==> src/rtl/conv_window_fetcher.sv <==
// Scan controller: walks every 5x5 output window of an image held in RAM, fetches one
// tile per window and hands it to the convolution stage over a valid/ready handshake.
module conv_window_fetcher #(
    localparam int K  = 5,
    parameter  int DW = 16,
    parameter  int AW = 16
) (
    input  logic              clk,
    input  logic              rst_n,
    input  logic              start,
    input  logic [AW-1:0]     base_addr,
    input  logic [AW-1:0]     img_width,
    input  logic [AW-1:0]     img_height,
    input  logic [1:0]        stride,
    output logic              ram_enable,
    output logic              ram_write,
    output logic [AW-1:0]     ram_address,
    output logic [AW-1:0]     ram_offset,
    input  logic              ram_finish,
    input  logic [K*K*DW-1:0] ram_data,
    output logic              win_valid,
    input  logic              win_ready,
    output logic [K*K*DW-1:0] win_data,
    output logic [AW-1:0]     win_row,
    output logic [AW-1:0]     win_col,
    output logic              win_last,
    output logic              busy,
    output logic              done,
    output logic              err
);

    typedef enum logic [1:0] {IDLE, FETCH, OUT, DONE} state_t;

    state_t        state, state_nx;
    logic [AW-1:0] cfg_w;
    logic [1:0]    cfg_stride;
    logic [AW-1:0] out_w, out_h;
    logic [AW-1:0] row, col;
    logic [AW-1:0] row_base, addr;
    logic [AW-1:0] stride_ext, row_step;
    logic          cfg_bad, last_col, last_row;

    // Number of window positions along one axis; stride is limited to 1..3.
    function automatic logic [AW-1:0] out_count(input logic [AW-1:0] len,
                                                input logic [1:0]    s);
        logic [AW-1:0] span;
        span = len - AW'(K);
        case (s)
            2'd1:    out_count = span + AW'(1);
            2'd2:    out_count = (span >> 1) + AW'(1);
            default: out_count = span / AW'(3) + AW'(1);
        endcase
    endfunction

    assign cfg_bad    = (img_width < AW'(K)) || (img_height < AW'(K)) || (stride == 2'd0);
    assign stride_ext = AW'(cfg_stride);
    assign row_step   = stride_ext * cfg_w;
    assign last_col   = (col == out_w - AW'(1));
    assign last_row   = (row == out_h - AW'(1));

    assign ram_enable  = (state == FETCH);
    assign ram_write   = 1'b0;
    assign ram_address = addr;
    assign ram_offset  = cfg_w;
    assign win_valid   = (state == OUT);
    assign win_row     = row;
    assign win_col     = col;
    assign win_last    = win_valid && last_row && last_col;
    assign busy        = (state != IDLE);
    assign done        = (state == DONE);

    always_ff @(posedge clk or negedge rst_n) begin
        if (!rst_n) begin
            state <= IDLE;
        end else begin
            state <= state_nx;
        end
    end

    always_comb begin
        state_nx = state;
        case (state)
            IDLE:    if (start) state_nx = cfg_bad ? DONE : FETCH;
            FETCH:   if (ram_finish) state_nx = OUT;
            OUT:     if (win_ready) state_nx = win_last ? DONE : FETCH;
            DONE:    state_nx = IDLE;
            default: state_nx = IDLE;
        endcase
    end

    always_ff @(posedge clk or negedge rst_n) begin
        if (!rst_n) begin
            cfg_w      <= '0;
            cfg_stride <= '0;
            out_w      <= '0;
            out_h      <= '0;
            row        <= '0;
            col        <= '0;
            row_base   <= '0;
            addr       <= '0;
            win_data   <= '0;
            err        <= 1'b0;
        end else begin
            case (state)
                IDLE: if (start) begin
                    cfg_w      <= img_width;
                    cfg_stride <= stride;
                    err        <= cfg_bad;
                    out_w      <= out_count(img_width, stride);
                    out_h      <= out_count(img_height, stride);
                    row        <= '0;
                    col        <= '0;
                    row_base   <= base_addr;
                    addr       <= base_addr;
                end
                FETCH: if (ram_finish) begin
                    win_data <= ram_data;
                end
                // Step to the next window only once the current tile has been taken.
                OUT: if (win_ready && !win_last) begin
                    if (!last_col) begin
                        col  <= col + AW'(1);
                        addr <= addr + stride_ext;
                    end else begin
                        col      <= '0;
                        row      <= row + AW'(1);
                        row_base <= row_base + row_step;
                        addr     <= row_base + row_step;
                    end
                end
                default: ;
            endcase
        end
    end

endmodule
==> config.mk <==
export PLATFORM = asap7
export DESIGN_NAME = conv_window_fetcher
export DESIGN_NICKNAME = d
export VERILOG_FILES = /design/src/rtl/conv_window_fetcher.sv
export SDC_FILE = /design/constraint.sdc
export NUM_CORES = 1
export LEC_CHECK = 0
export ABC_CLOCK_PERIOD_IN_PS = 1055
export BUFFER_PORTS_ARGS = -buffer_cell BUFx2_ASAP7_75t_R
export CAP_MARGIN = 20
export CORE_ASPECT_RATIO = 0.5
export CORE_MARGIN = 1
export CORE_UTILIZATION = 50
export CORNER = TC
export CTS_CLUSTER_DIAMETER = 30
export DETAILED_ROUTE_END_ITERATION = 10
export PLACE_DENSITY_LB_ADDON = 0.2
export SYNTH_ARGS = -nofsm -noshare
export SYNTH_HDL_FRONTEND = slang
export SYNTH_SLANG_ARGS = --single-unit
==> constraint.sdc <==
# times in ps, capacitances in fF
create_clock -name clk -period 1055 [get_ports clk]
set_input_delay 211 -clock clk [delete_from_list [all_inputs] [get_ports clk]]
set_output_delay 211 -clock clk [all_outputs]
set_load 1 [all_outputs]
# Word-level counts from Yosys, hierarchy flattened
# Cells that the tools add are included.
# classes
addsub,14
multipliers,1
div,2
n_lt_le_gt_ge,2
n_eq_ne,12
mux,22
reduce_logical,15
# ops
operator,count
one-hot mux 16 bit (2 select lines),6
2-to-1 mux 16 bit,10
adder 16 x 1 -> 16 bit (second input constant),6
adder 15 x 1 -> 16 bit (second input constant),2
divider 16 x 2 -> 16 bit (second input constant),2
equality test 16 bit,2
less-than comparator 16 x 3 -> 1 bit (second input constant),2
subtractor 16 x 1 -> 16 bit (second input constant),2
subtractor 16 x 3 -> 16 bit (second input constant),2
adder 16 bit,1
adder 16 x 2 -> 16 bit,1
multiplier 2 x 16 -> 16 bit,1
2-to-1 mux 2 bit,5
!= test 2 x 1 -> 1 bit (second input constant),4
one-hot mux 2 bit (4 select lines),1
equality test 2 bit (second input constant),3
AND reduction 3 bit,2
equality test 2 x 1 -> 1 bit (second input constant),2
zero test 2 bit,2
AND reduction 2 bit,2
AND reduction 4 bit,1
nonzero test 2 bit,2
logical AND 1 bit,3
logical OR 1 bit,2
other kinds (2),2
# totals
regBits,517
inputBits,455
output_inout_bits,471
word_cells,79

# Depth between registers and ports, before layout
# Gate-level depths: netlist (run 1).
# logic_depth
ltp_word,8
depth_mapped,26
mapped_depth_nobuf,25

# Worst setup path before layout (run 1)
# Ideal clock, no wire load.
# synth_timing
path_kind,input -> register
start,input port img_height[0]
end,register out_h[13]
setup_ps,18.8
arrival_ps,902.8
t_required_ps,1036.2
setup_slack_ps,133.4
path_stages,24
path_buffers,6
path_cell_list,BUFx4f -> OA21x2 -> BUFx4f -> OR3x1 -> BUFx6f -> OA211x2 -> OA211x2 -> OR3x1 -> AO211x2 -> AO22x2 -> BUFx6f -> BUFx12f -> AO21x1 -> AO222x2 -> AOI211x1 -> OR2x2 -> AND3x4 -> AO21x1 -> AND4x1 -> AND3x2 -> BUFx6f -> AND4x1 -> XOR2x1 -> AO21x2
# synth_between
elab_chain_len,4
word_cells_on_any_way,6
classes_between,add/sub: 4; div: 1; mux: 1
# synth_lines
item,line_no,rtl
start: declaration,13,"input logic [AW-1:0] img_height,"
subtractor 16 x 3 -> 16 bit *,47,span = len - AW'(K);
divider 16 x 2 -> 16 bit,51,default: out_count = span / AW'(3) + AW'(1);
adder 16 x 1 -> 16 bit,51,
one-hot mux 16 bit (2 select lines) *,48,case (s)
end signal: assignment,110,"out_h <= out_count(img_height, stride);"
end: declaration,37,"logic [AW-1:0] out_w, out_h;"
# Every way passes the cells marked *; elsewhere a longest branch is shown, timed or not.
# A chain may end at the register's enable or synchronous reset.

# Worst setup path in the final report (run 1)
# layout_timing
start,input port img_width[5]
end,register out_w[15]
# layout_between
elab_chain_len,4
word_cells_on_any_way,6
classes_between,add/sub: 4; div: 1; mux: 1
# layout_lines
item,line_no,rtl
start: declaration,12,"input logic [AW-1:0] img_width,"
subtractor 16 x 3 -> 16 bit *,47,
divider 16 x 2 -> 16 bit,51,
adder 16 x 1 -> 16 bit,51,
one-hot mux 16 bit (2 select lines) *,48,
end signal: assignment,109,"out_w <= out_count(img_width, stride);"
end: declaration,37,
# Marks and branches as above.

==> results.py, run 1 <==
metrics = {
    "routing": {
        "wl_per_cell_um": 2.574,
        "dr.pass1.iters": 4,
        "drc_errors": 0,
        "dr_wl_m3_um": 5705,
        "via_count": 36050,
        "wl_m2_um": 3892,
        "drtAntennaViolNets": 0,
        "wl_m4_um": 1806,
        "drt-initial-drc-count": 1018,
        "routed.top_layer": "M6",
        "vias_per_cell": 7.372,
        "routed_wl_um": 12590,
    },
    "global_route": {
        "grt_pass1_wl_um": 18420,
        "grt_max_degree": 153,
        "grt_pass1_vias": 31930,
        "grt-ovfl-total": 0,
        "track_usage_pct": 13.92,
    },
    "clocking": {
        "worstSkewPairLatency_ps": 94,
        "path_clk_slew_ps": 17,
        "clock-sinks": 517,
        "h-tree-depth": 1,
        "cts_buffers": 26,
        "root_buffer": "BUFx16f",
        "cts_setup_buffers": 0,
        "cts_tree": "done",
        "clockBufferDepth": 3,
        "postCtsHoldBufs": 0,
        "ctsResizeCount": 0,
    },
    "finish": {
        "drive_gt1_share_pct": 31.70,
        "stdcell_count": 4890,
        "regArea_um2": 196.0,
        "multi_input_area_um2": 217.9,
        "nets": 5153,
        "nFillCells": 4768,
        "antenna_cells": 0,
        "syn_to_final_growth_pct": 21.61,
    },
    "setup_path": {
        "worstSetupStartpointType": "primary input",
        "rr_startpoint": "cfg_stride[0]",
        "cp.arrival_ps": 1013,
        "criticalPathCategory": "primary input to flop",
        "startpoint": "img_width[5]",
        "cp_max_fo": 15,
        "cp-end-kind": "flop",
        "required_ps": 1116,
    },
    "sta": {
        "finalCritPeriodShare_pct": 90.30,
        "setup_viol": 0,
        "rsz0062_at_grt": "false",
        "tightestPinTransition_ps": 312.7,
        "slew_headroom_pct": 2.266,
        "tns_ps": 0,
        "clock_skew_ps": 13.94,
        "fin_ws_ps": 102.4,
        "drv_slew": 0,
        "fmax_mhz": 1050,
        "hold_violations": 0,
        "final.min_clock_period_ps": 952.6,
    },
    "logic_synthesis": {
        "synthSimpleGateAreaFrac_pct": 20.00,
        "syn_avg_cell_area_um2": 0.1340,
        "synth-seq-cells": 517,
        "ys_warn_count": 1,
        "seq_area_frac_synth_pct": 43.23,
        "synthTopCellsByArea": "DFFASRHQNx1, AO21x1, NOR2x1",
        "synth_comb_area_leader": "compound AO/OA/AOI/OAI gates",
        "synthAdderAreaFrac_pct": 1.569,
        "ys_types": 52,
        "syn_area_um2": 453.4,
        "ys_dominant_reg_cell": "DFFASRHQNx1",
        "synth_top_area_cell": "DFFASRHQNx1",
        "async_reset_ff_share_pct": 100.0,
        "synth_top_area_share_pct": 43.23,
        "synth_compound_area_share_pct": 21.80,
        "syn_inst": 3384,
        "synth_xor_area_share_pct": 4.682,
    },
    "die": {
        "io_pins": 926,
        "die_x_um": 44.58,
        "initial_core_util_pct": 50.59,
        "die_height_um": 23.29,
        "die-area_mm2": 0.001038,
        "row_count": 78,
        "coreArea_um2": 896.1,
    },
    "pwr": {
        "total_power_w": 0.003391,
        "p_leak_nw": 365.5,
        "power.density_mw_per_mm2": 6151,
        "vdd_drop_max_mv": 3.160,
    },
    "placed_design": {
        "hpwl_um": 9869,
        "gp_congestion": 0.6154,
        "numPortBuffers": 924,
        "dp.cells": 4842,
        "dp_slack_ps": 33.72,
    },
    "worst_hold_path": {
        "hp-start": "row_base[3]",
        "hold_path_class": "flop to flop",
    },
    "outcome": {
        "status": "completed",
    },
    "run": {
        "cap_viol_max_count": 0,
    },
}
==> metal layers <==
layer / vias to the layer above / track usage [%]
M1: 13070 / -
M2: 19240 / 29.16
M3: 2870 / 27.07
M4: 863 / 6.359
M5: 10 / 6.442
M6: 0 / 0
M7: - / 0
==> cell type report <==
type	count	area share (%)
multi-input cells	2118	39.52
flip-flops and latches	517	35.55
repair buffers	950	12.91
inverters	545	4.326
tie cells	518	4.110
clock buffers	38	2.346
well taps	196	1.037
clock inverters	8	0.1983
==> worst paths after layout <==
kind	end	slack, ps	cells past startpoint
setup reg to reg	ram_address[15]	231	25
min in group asynchronous	win_data[367]	130	1
setup / recovery	out_w[15]	102	18
hold / removal	row_base[3]	57	1
max in group asynchronous	win_data[390]	697	2
hold reg to reg	row_base[3]	57	1
==> critical path, stage by stage <==
cell,delay [ps]
BUFx2,22
OR4x1,59
OR3x1,47
OR3x1,61
AND2x2,40
OA211x2,41
OR3x1,70
BUFx3,44
OR4x1,72
NAND2x1,46
AND4x1,36
OR5x1,28
OA31x2,31
OA31x2,28
OA211x2,48
AND5x1,56
AND3x1,31
OA31x2,27
==> sequential cells by signal, summed over array words and instances (netlist names) <==
signal and flops:
win_data 400, out_h 16, out_w 16, ram_address 16, ram_offset 16, row_base 16
win_col 16, win_row 16, cfg_stride 2, state 2, err 1
==> report_power, final <==
group	total, W	switching (W)	internal (W)
logic	0.00170	0.000834	0.000870
clock network	0.000485	0.000208	0.000277
registers	0.00120	0.000236	0.000966
total	0.00339	0.00128	0.00211
==> cell usage in the layout (no fill, tap or decap), types with 8 or more instances in the layout <==
master       instances
OAI21x1             53
AO21x1             557
OA21x2             103
NOR2x1             494
BUFx24              25
OAI22x1             14
OA211x2             51
AOI22x1             23
FAx1                22
NOR3x1               9
AO32x1              18
DFFASRHQNx1        517
AO221x1             17
AO22x1              16
XNOR2x2             98
AND2x2              95
OA31x2              15
BUFx10               9
AOI221x1             8
TIEHIx1            517
AO211x2              9
OA22x2               9
INVx1              544
BUFx3               16
BUFx2              926
OR2x2               40
AOI211x1             8
AOI21x1             29
XOR2x2              30
MAJx2               20
AND5x1              13
OR4x1               31
OR3x1               90
AND3x1              83
AND4x1              35
NAND2x1             83
OR5x1               14
==> through the flow <==
stage,hold slack (ps),utilization [%],area [µm²]
after floorplan,55.21,-,475.9
after global placement,56.88,59.86,536.4
after detailed placement,57.24,59.86,536.4
after CTS,56.90,61.42,550.5
after global routing,58.07,61.52,551.3
final,56.82,61.52,551.3
==> cells in the mapped netlist (2+ instances only) <==
cell and instances:
AO21x1 557, INVx1 545, DFFASRHQNx1 517, NOR2x1 494, BUFx2 184, OA21x2 103, XNOR2x2 98, AND2x2 95
OR3x1 90, AND3x1 84, NAND2x1 83, OAI21x1 53, OA211x2 51, OR2x2 40, AND4x1 35, OR4x1 31
XOR2x2 30, AOI21x1 29, AOI22x1 23, FAx1 22, MAJx2 20, AO32x1 18, AO221x1 17, AO22x1 16
OA31x2 15, OAI22x1 14, OR5x1 14, AND5x1 13, AO211x2 9, NOR3x1 9, OA22x2 9, AOI211x1 8
AOI221x1 8, BUFx3 8, AO222x2 6, NAND3x1 6, BUFx6f 5, AO21x2 4, BUFx4f 4, XOR2x1 4
OA33x2 2
==> cells by family (layout without fill, tap and decap cells) <==
kind of cell / count (synthesis) / count (layout)
XOR/XNOR: 132 / 132
flip-flops: 517 / 517
buffers and inverters: 747 / 1541
adder cells (fa/ha/maj): 42 / 42
AO/OA/AOI/OAI: 945 / 945
AND/OR/NAND/NOR: 999 / 999
other: 2 / 518
Power figures use the tool's default switching activity.
==> run 2, diff against run 1 <==
--- a/config.mk
+++ b/config.mk
@@ -5,7 +5,7 @@
 export SDC_FILE = /design/constraint.sdc
 export NUM_CORES = 1
 export LEC_CHECK = 0
-export ABC_CLOCK_PERIOD_IN_PS = 1055
+export ABC_CLOCK_PERIOD_IN_PS = 1080
 export BUFFER_PORTS_ARGS = -buffer_cell BUFx2_ASAP7_75t_R
 export CAP_MARGIN = 20
 export CORE_ASPECT_RATIO = 0.5
==> constraint.sdc (replaced) <==
# times in ps, capacitances in fF
create_clock -name clk -period 1080 [get_ports clk]
set_input_delay 216 -clock clk [delete_from_list [all_inputs] [get_ports clk]]
set_output_delay 216 -clock clk [all_outputs]
set_load 1 [all_outputs]
==> run 2 against run 1 <==
Effect of this change: the flow now finishes with violations (max-slew violations); first-iteration DRC count up 7.4%; sequential power about the same; register-to-register slack better by 41 ps; clock power down 2%; routed wire length down 0.37%; clock skew down 0.77 ps; via count down 0.32%; largest cell class unchanged; core utilization down 0.070 points; critical path depth up 2; cell area down 0.11%; total power down 2.2%; critical endpoint is now out_w[14]; hold slack better by 0.56 ps.
==> results.py, run 2 (synthesized netlist as in run 1, its figures left out) <==
metrics = {
    "setup_path": {
        "required_ps": 1143,
        "cp-end-kind": "flop",
        "cp.arrival_ps": 1019,
        "cp_max_fo": 16,
        "criticalPathCategory": "primary input to flop",
        "worstSetupStartpointType": "primary input",
        "rrSetupSlack_ps": 272,
        "reg2reg_depth": 25,
        "rr_startpoint": "cfg_stride[1]",
        "timing.rr.end": "ram_address[15]",
    },
    "worst_hold_path": {
        "hp-start": "row_base[7]",
        "min_path_cells": 1,
        "hold_path_class": "flop to flop",
        "min_to": "row_base[7]",
    },
    "global_route": {
        "grt_pass1_wl_um": 18350,
        "track_usage_pct": 13.87,
        "grt_pass1_vias": 31600,
        "grt_max_degree": 158,
        "grt-ovfl-total": 0,
    },
    "clocking": {
        "postCtsHoldBufs": 0,
        "clockBufferDepth": 3,
        "h-tree-depth": 1,
        "worstSkewPairLatency_ps": 91,
        "ctsResizeCount": 0,
        "path_clk_slew_ps": 16,
        "cts_buffers": 26,
        "cts_setup_buffers": 0,
        "root_buffer": "BUFx16f",
        "cts_tree": "done",
        "clock-sinks": 517,
    },
    "finish": {
        "nets": 5156,
        "drive_gt1_share_pct": 31.76,
        "antenna_cells": 0,
        "syn_to_final_growth_pct": 21.47,
        "final_util_pct": 61.45,
        "mostFrequentLayoutCells": "BUFx2, AO21x1, INVx1",
        "final_common_cell": "BUFx2",
        "stdcell_count": 4894,
        "largest_reg_flops": 400,
        "largest-register": "win_data",
    },
    "sta": {
        "setup_viol": 0,
        "hold_violations": 0,
        "tns_ps": 0,
        "clock_skew_ps": 13.17,
        "fmax_mhz": 1047,
        "final.min_clock_period_ps": 955.4,
        "slew_headroom_pct": -5.851,
        "fin_ws_ps": 124.6,
        "rsz0062_at_grt": "false",
        "finalCritPeriodShare_pct": 88.46,
        "tightestPinTransition_ps": 338.7,
        "drv_slew": 64,
    },
    "pwr": {
        "vdd_drop_max_mv": 3.016,
        "p_sw_w": 0.001248,
        "power.density_mw_per_mm2": 6020,
        "p_comb_share_pct": 50.2,
        "p_leak_nw": 363.6,
        "seqPwrFrac_pct": 35.4,
        "swShare_pct": 37.63,
        "clockPowerShare_pct": 14.4,
        "internal-power_w": 0.002067,
    },
    "placed_design": {
        "hpwl_um": 9884,
        "dp.cells": 4847,
        "dp_slack_ps": 52.89,
        "numPortBuffers": 924,
        "gp_congestion": 0.6105,
    },
    "die": {
        "die_height_um": 23.29,
        "die-area_mm2": 0.001038,
        "io_pins": 926,
        "initial_core_util_pct": 50.59,
        "coreArea_um2": 896.1,
        "row_count": 78,
        "die_x_um": 44.58,
    },
    "routing": {
        "drt-initial-drc-count": 1093,
        "dr.pass1.iters": 4,
        "routed_wl_um": 12540,
        "vias_per_cell": 7.342,
        "via_count": 35930,
        "drc_errors": 0,
        "wl_per_cell_um": 2.563,
        "drtAntennaViolNets": 0,
    },
    "outcome": {
        "status": "finished, violations left",
        "violations": "max-slew violations",
    },
    "run": {
        "cap_viol_max_count": 0,
    },
}
==> run 2: cell types whose count changed in the layout (fill, tap and decap cells not counted), sizes merged <==
| cell | change |
|---|---|
| BUF | +4 |
==> run 2: final cells by class <==
cell class	count	area, µm²
fill	4813	345.4
clock buffer	39	13.22
timing repair buffer	953	70.41
multi-input combinational	2118	217.9
tap	196	5.715
clock inverter	8	0.9623
tie	518	22.66
sequential	517	196.0
inverter	545	23.85
==> run 2: critical path: stages <==
cell	delay (ps)
BUFx2	22
OR4x1	60
OR3x1	48
OR3x1	48
BUFx3	32
NAND2x2	23
AO22x1	35
OR3x1	68
OA31x2	52
OA31x2	30
OAI21x1	30
AND2x2	45
AND3x1	21
OR5x1	58
OR4x1	43
OA31x2	32
OA211x2	51
AND5x1	40
XOR2x2	37
AO21x1	18
==> run 2: power by group through the flow <==
stage	registers, W	clock network, W	logic [W]
6_report	0.00117	0.000477	0.00166
5_1_grt	0.00119	0.000496	0.00174
4_1_cts	0.00117	0.000480	0.00166
3_5_place_dp	0.00119	0	0.00165
3_3_place_gp	0.00118	0	0.00164
2_1_floorplan	0.00115	0	0.00122
==> run 2: worst max-delay path by stage <==
stage / from / to / slack (ps) / cells past startpoint
after floorplan: img_height[0] / out_h[13] / 153 / 24
after global routing: img_width[5] / out_w[14] / 113 / 20
final: img_width[5] / out_w[14] / 125 / 20
after CTS: img_width[5] / out_w[14] / 140 / 20
after detailed placement: img_width[5] / out_w[14] / 53 / 20
after global placement: img_width[6] / out_w[14] / 65 / 20
==> run 2: metrics by stage <==
step / power (W) / instance area [µm²] / hold slack, ps
2_1_floorplan: 0.002371 / 475.9 / 55.21
6_report: 0.003315 / 550.7 / 57.38
3_3_place_gp: 0.002821 / 536.5 / 56.86
4_1_cts: 0.003315 / 550.7 / 57.17
5_1_grt: 0.003432 / 550.7 / 59.46
3_5_place_dp: 0.002841 / 536.5 / 57.08
==> run 2: per-layer routing <==
metal / vias to the layer above / GRT usage, % / wire (µm)
M3: 2923 / 27.08 / 5681
M5: 8 / 6.076 / 1131
M7: - / 0 / 0
M4: 842 / 6.279 / 1849
M2: 19080 / 29.30 / 3874
M1: 13080 / - / -
M6: 2 / 0 / 4
==> run 3, diff against run 2 <==
--- a/config.mk
+++ b/config.mk
@@ -10,7 +10,7 @@
 export CAP_MARGIN = 20
 export CORE_ASPECT_RATIO = 0.5
 export CORE_MARGIN = 1
-export CORE_UTILIZATION = 50
+export CORE_UTILIZATION = 35
 export CORNER = TC
 export CTS_CLUSTER_DIAMETER = 30
 export DETAILED_ROUTE_END_ITERATION = 10
==> run 3 against run 2 <==
Effect of this change: the run still ends with max-slew violations unresolved; cell count grew 1.8%; critical path type unchanged; global-route usage shrank 3.4 points; core utilization shrank 18 points; largest cell class unchanged; critical endpoint is now out_w[15]; hold slack lost 0.46 ps; setup slack gained 14 ps; total power grew 0.50%; routed wire length grew 5.0%; clock skew shrank 1.2 ps; maximum frequency grew 1.4%; sequential share of layout area shrank 0.28 points; combinational power is essentially flat; sequential power is essentially flat.
==> results.py, run 3 (synthesized netlist as in run 1, its figures left out) <==
metrics = {
    "setup_path": {
        "cp_max_fo": 13,
        "cp.arrival_ps": 1007,
        "required_ps": 1145,
        "criticalPathCategory": "primary input to flop",
        "cp-end-kind": "flop",
        "worstSetupStartpointType": "primary input",
    },
    "run": {
        "cap_viol_max_count": 0,
    },
    "routing": {
        "drtAntennaViolNets": 0,
        "wl_per_cell_um": 2.643,
        "via_count": 35900,
        "vias_per_cell": 7.207,
        "routed_wl_um": 13170,
        "drc_errors": 0,
        "drt-initial-drc-count": 829,
        "dr.pass1.iters": 4,
    },
    "placed_design": {
        "numPortBuffers": 924,
        "hpwl_um": 10340,
        "dp_slack_ps": 59.95,
        "gp_congestion": 0.5963,
    },
    "die": {
        "initial_core_util_pct": 35.49,
        "die_height_um": 27.45,
        "io_pins": 926,
        "coreArea_mm2": 0.001277,
        "die-area_mm2": 0.001452,
        "row_count": 93,
        "die_x_um": 52.90,
    },
    "outcome": {
        "status": "finished, violations left",
        "violations": "max-slew violations",
    },
    "finish": {
        "multi_input_area_um2": 217.9,
        "nets": 5157,
        "regArea_um2": 196.0,
        "largest_reg_flops": 400,
        "mostFrequentLayoutCells": "BUFx2, AO21x1, INVx1",
        "final_util_pct": 43.45,
        "syn_to_final_growth_pct": 22.42,
        "largest-register": "win_data",
        "antenna_cells": 0,
        "nFillCells": 6627,
        "drive_gt1_share_pct": 31.79,
        "final_common_cell": "BUFx2",
    },
    "sta": {
        "hold_violations": 0,
        "fin_ws_ps": 138.1,
        "drv_slew": 70,
        "setup_viol": 0,
        "finalCritPeriodShare_pct": 87.21,
        "tns_ps": 0,
        "rsz0062_at_grt": "false",
        "slew_headroom_pct": -42.81,
        "tightestPinTransition_ps": 457.0,
        "final.min_clock_period_ps": 941.9,
        "clock_skew_ps": 11.93,
        "fmax_mhz": 1062,
    },
    "clocking": {
        "worstSkewPairLatency_ps": 92,
        "cts_setup_buffers": 0,
        "ctsResizeCount": 0,
        "cts_tree": "done",
        "cts_buffers": 27,
        "root_buffer": "BUFx16f",
        "clockBufferDepth": 3,
        "path_clk_slew_ps": 19,
        "h-tree-depth": 1,
        "clock-sinks": 517,
        "postCtsHoldBufs": 0,
    },
    "pwr": {
        "total_power_w": 0.003332,
        "vdd_drop_max_mv": 2.720,
        "p_leak_nw": 367.5,
        "power.density_mw_per_mm2": 6003,
    },
    "global_route": {
        "grt-ovfl-total": 0,
        "grt_max_degree": 162,
        "grt_pass1_vias": 31760,
        "track_usage_pct": 10.45,
        "grt_pass1_wl_um": 19190,
    },
    "worst_hold_path": {
        "hold_path_class": "flop to flop",
    },
}
==> run 3: area by class of cell <==
cell class | count | share of cell area (%)
repair buffers | 953 | 12.92
clock buffers | 39 | 2.425
multi-input cells | 2118 | 39.26
well taps | 281 | 1.476
clock inverters | 10 | 0.2286
flip-flops and latches | 517 | 35.31
inverters | 545 | 4.298
tie cells | 518 | 4.082
==> run 3: through the flow <==
stage | cells | area (µm²) | hold WS, ps
finish | 4981 | 555.0 | 56.92
global route | 4981 | 555.0 | 58.21
CTS | 4978 | 553.7 | 56.73
detailed placement | 4929 | 539.0 | 57.11
global placement | 4929 | 539.0 | 57.09
floorplan | 3900 | 475.9 | 55.21
==> run 3: final timing paths <==
| kind | from | cells past startpoint | endpoint | slack, ps |
|---|---|---|---|---|
| worst max-delay path | img_width[6] | 18 | out_w[15] | 138 |
| worst min-delay path | row_base[8] | 1 | row_base[8] | 57 |
| worst max register to register | cfg_stride[1] | 24 | ram_address[15] | 274 |
| worst min register to register | row_base[8] | 1 | row_base[8] | 57 |
| max in group asynchronous | rst_n | 3 | win_data[215] | 725 |
| min in group asynchronous | rst_n | 1 | out_h[0] | 128 |
==> run 3: power by group <==
part | switching, W | internal (W)
clock | 0.000210 | 0.000283
sequential | 0.000234 | 0.000943
combinational | 0.000811 | 0.000851
==> run 3: worst max-delay path: stages <==
cell and delay [ps]:
BUFx2 22, OR4x1 63, OR3x1 49, OR3x1 61, AND2x2 39, OA211x2 41, OR3x1 54, BUFx3 43
OR4x1 76, NAND2x1 44, AND4x1 36, OR5x1 29, OA31x2 32, OA31x2 28, OA211x2 49, AND5x1 56
AND3x1 30, OA31x2 27
==> run 3: per-layer routing <==
metal	vias up	wire length [µm]	GRT usage, %	share of wire [%]
M1	13080	-	-	-
M2	19510	4386	21.78	33
M3	2338	6012	20.29	46
M4	964	1283	3.335	9.7
M5	12	1484	6.326	11
M6	0	0	0	0
M7	-	0	0	0
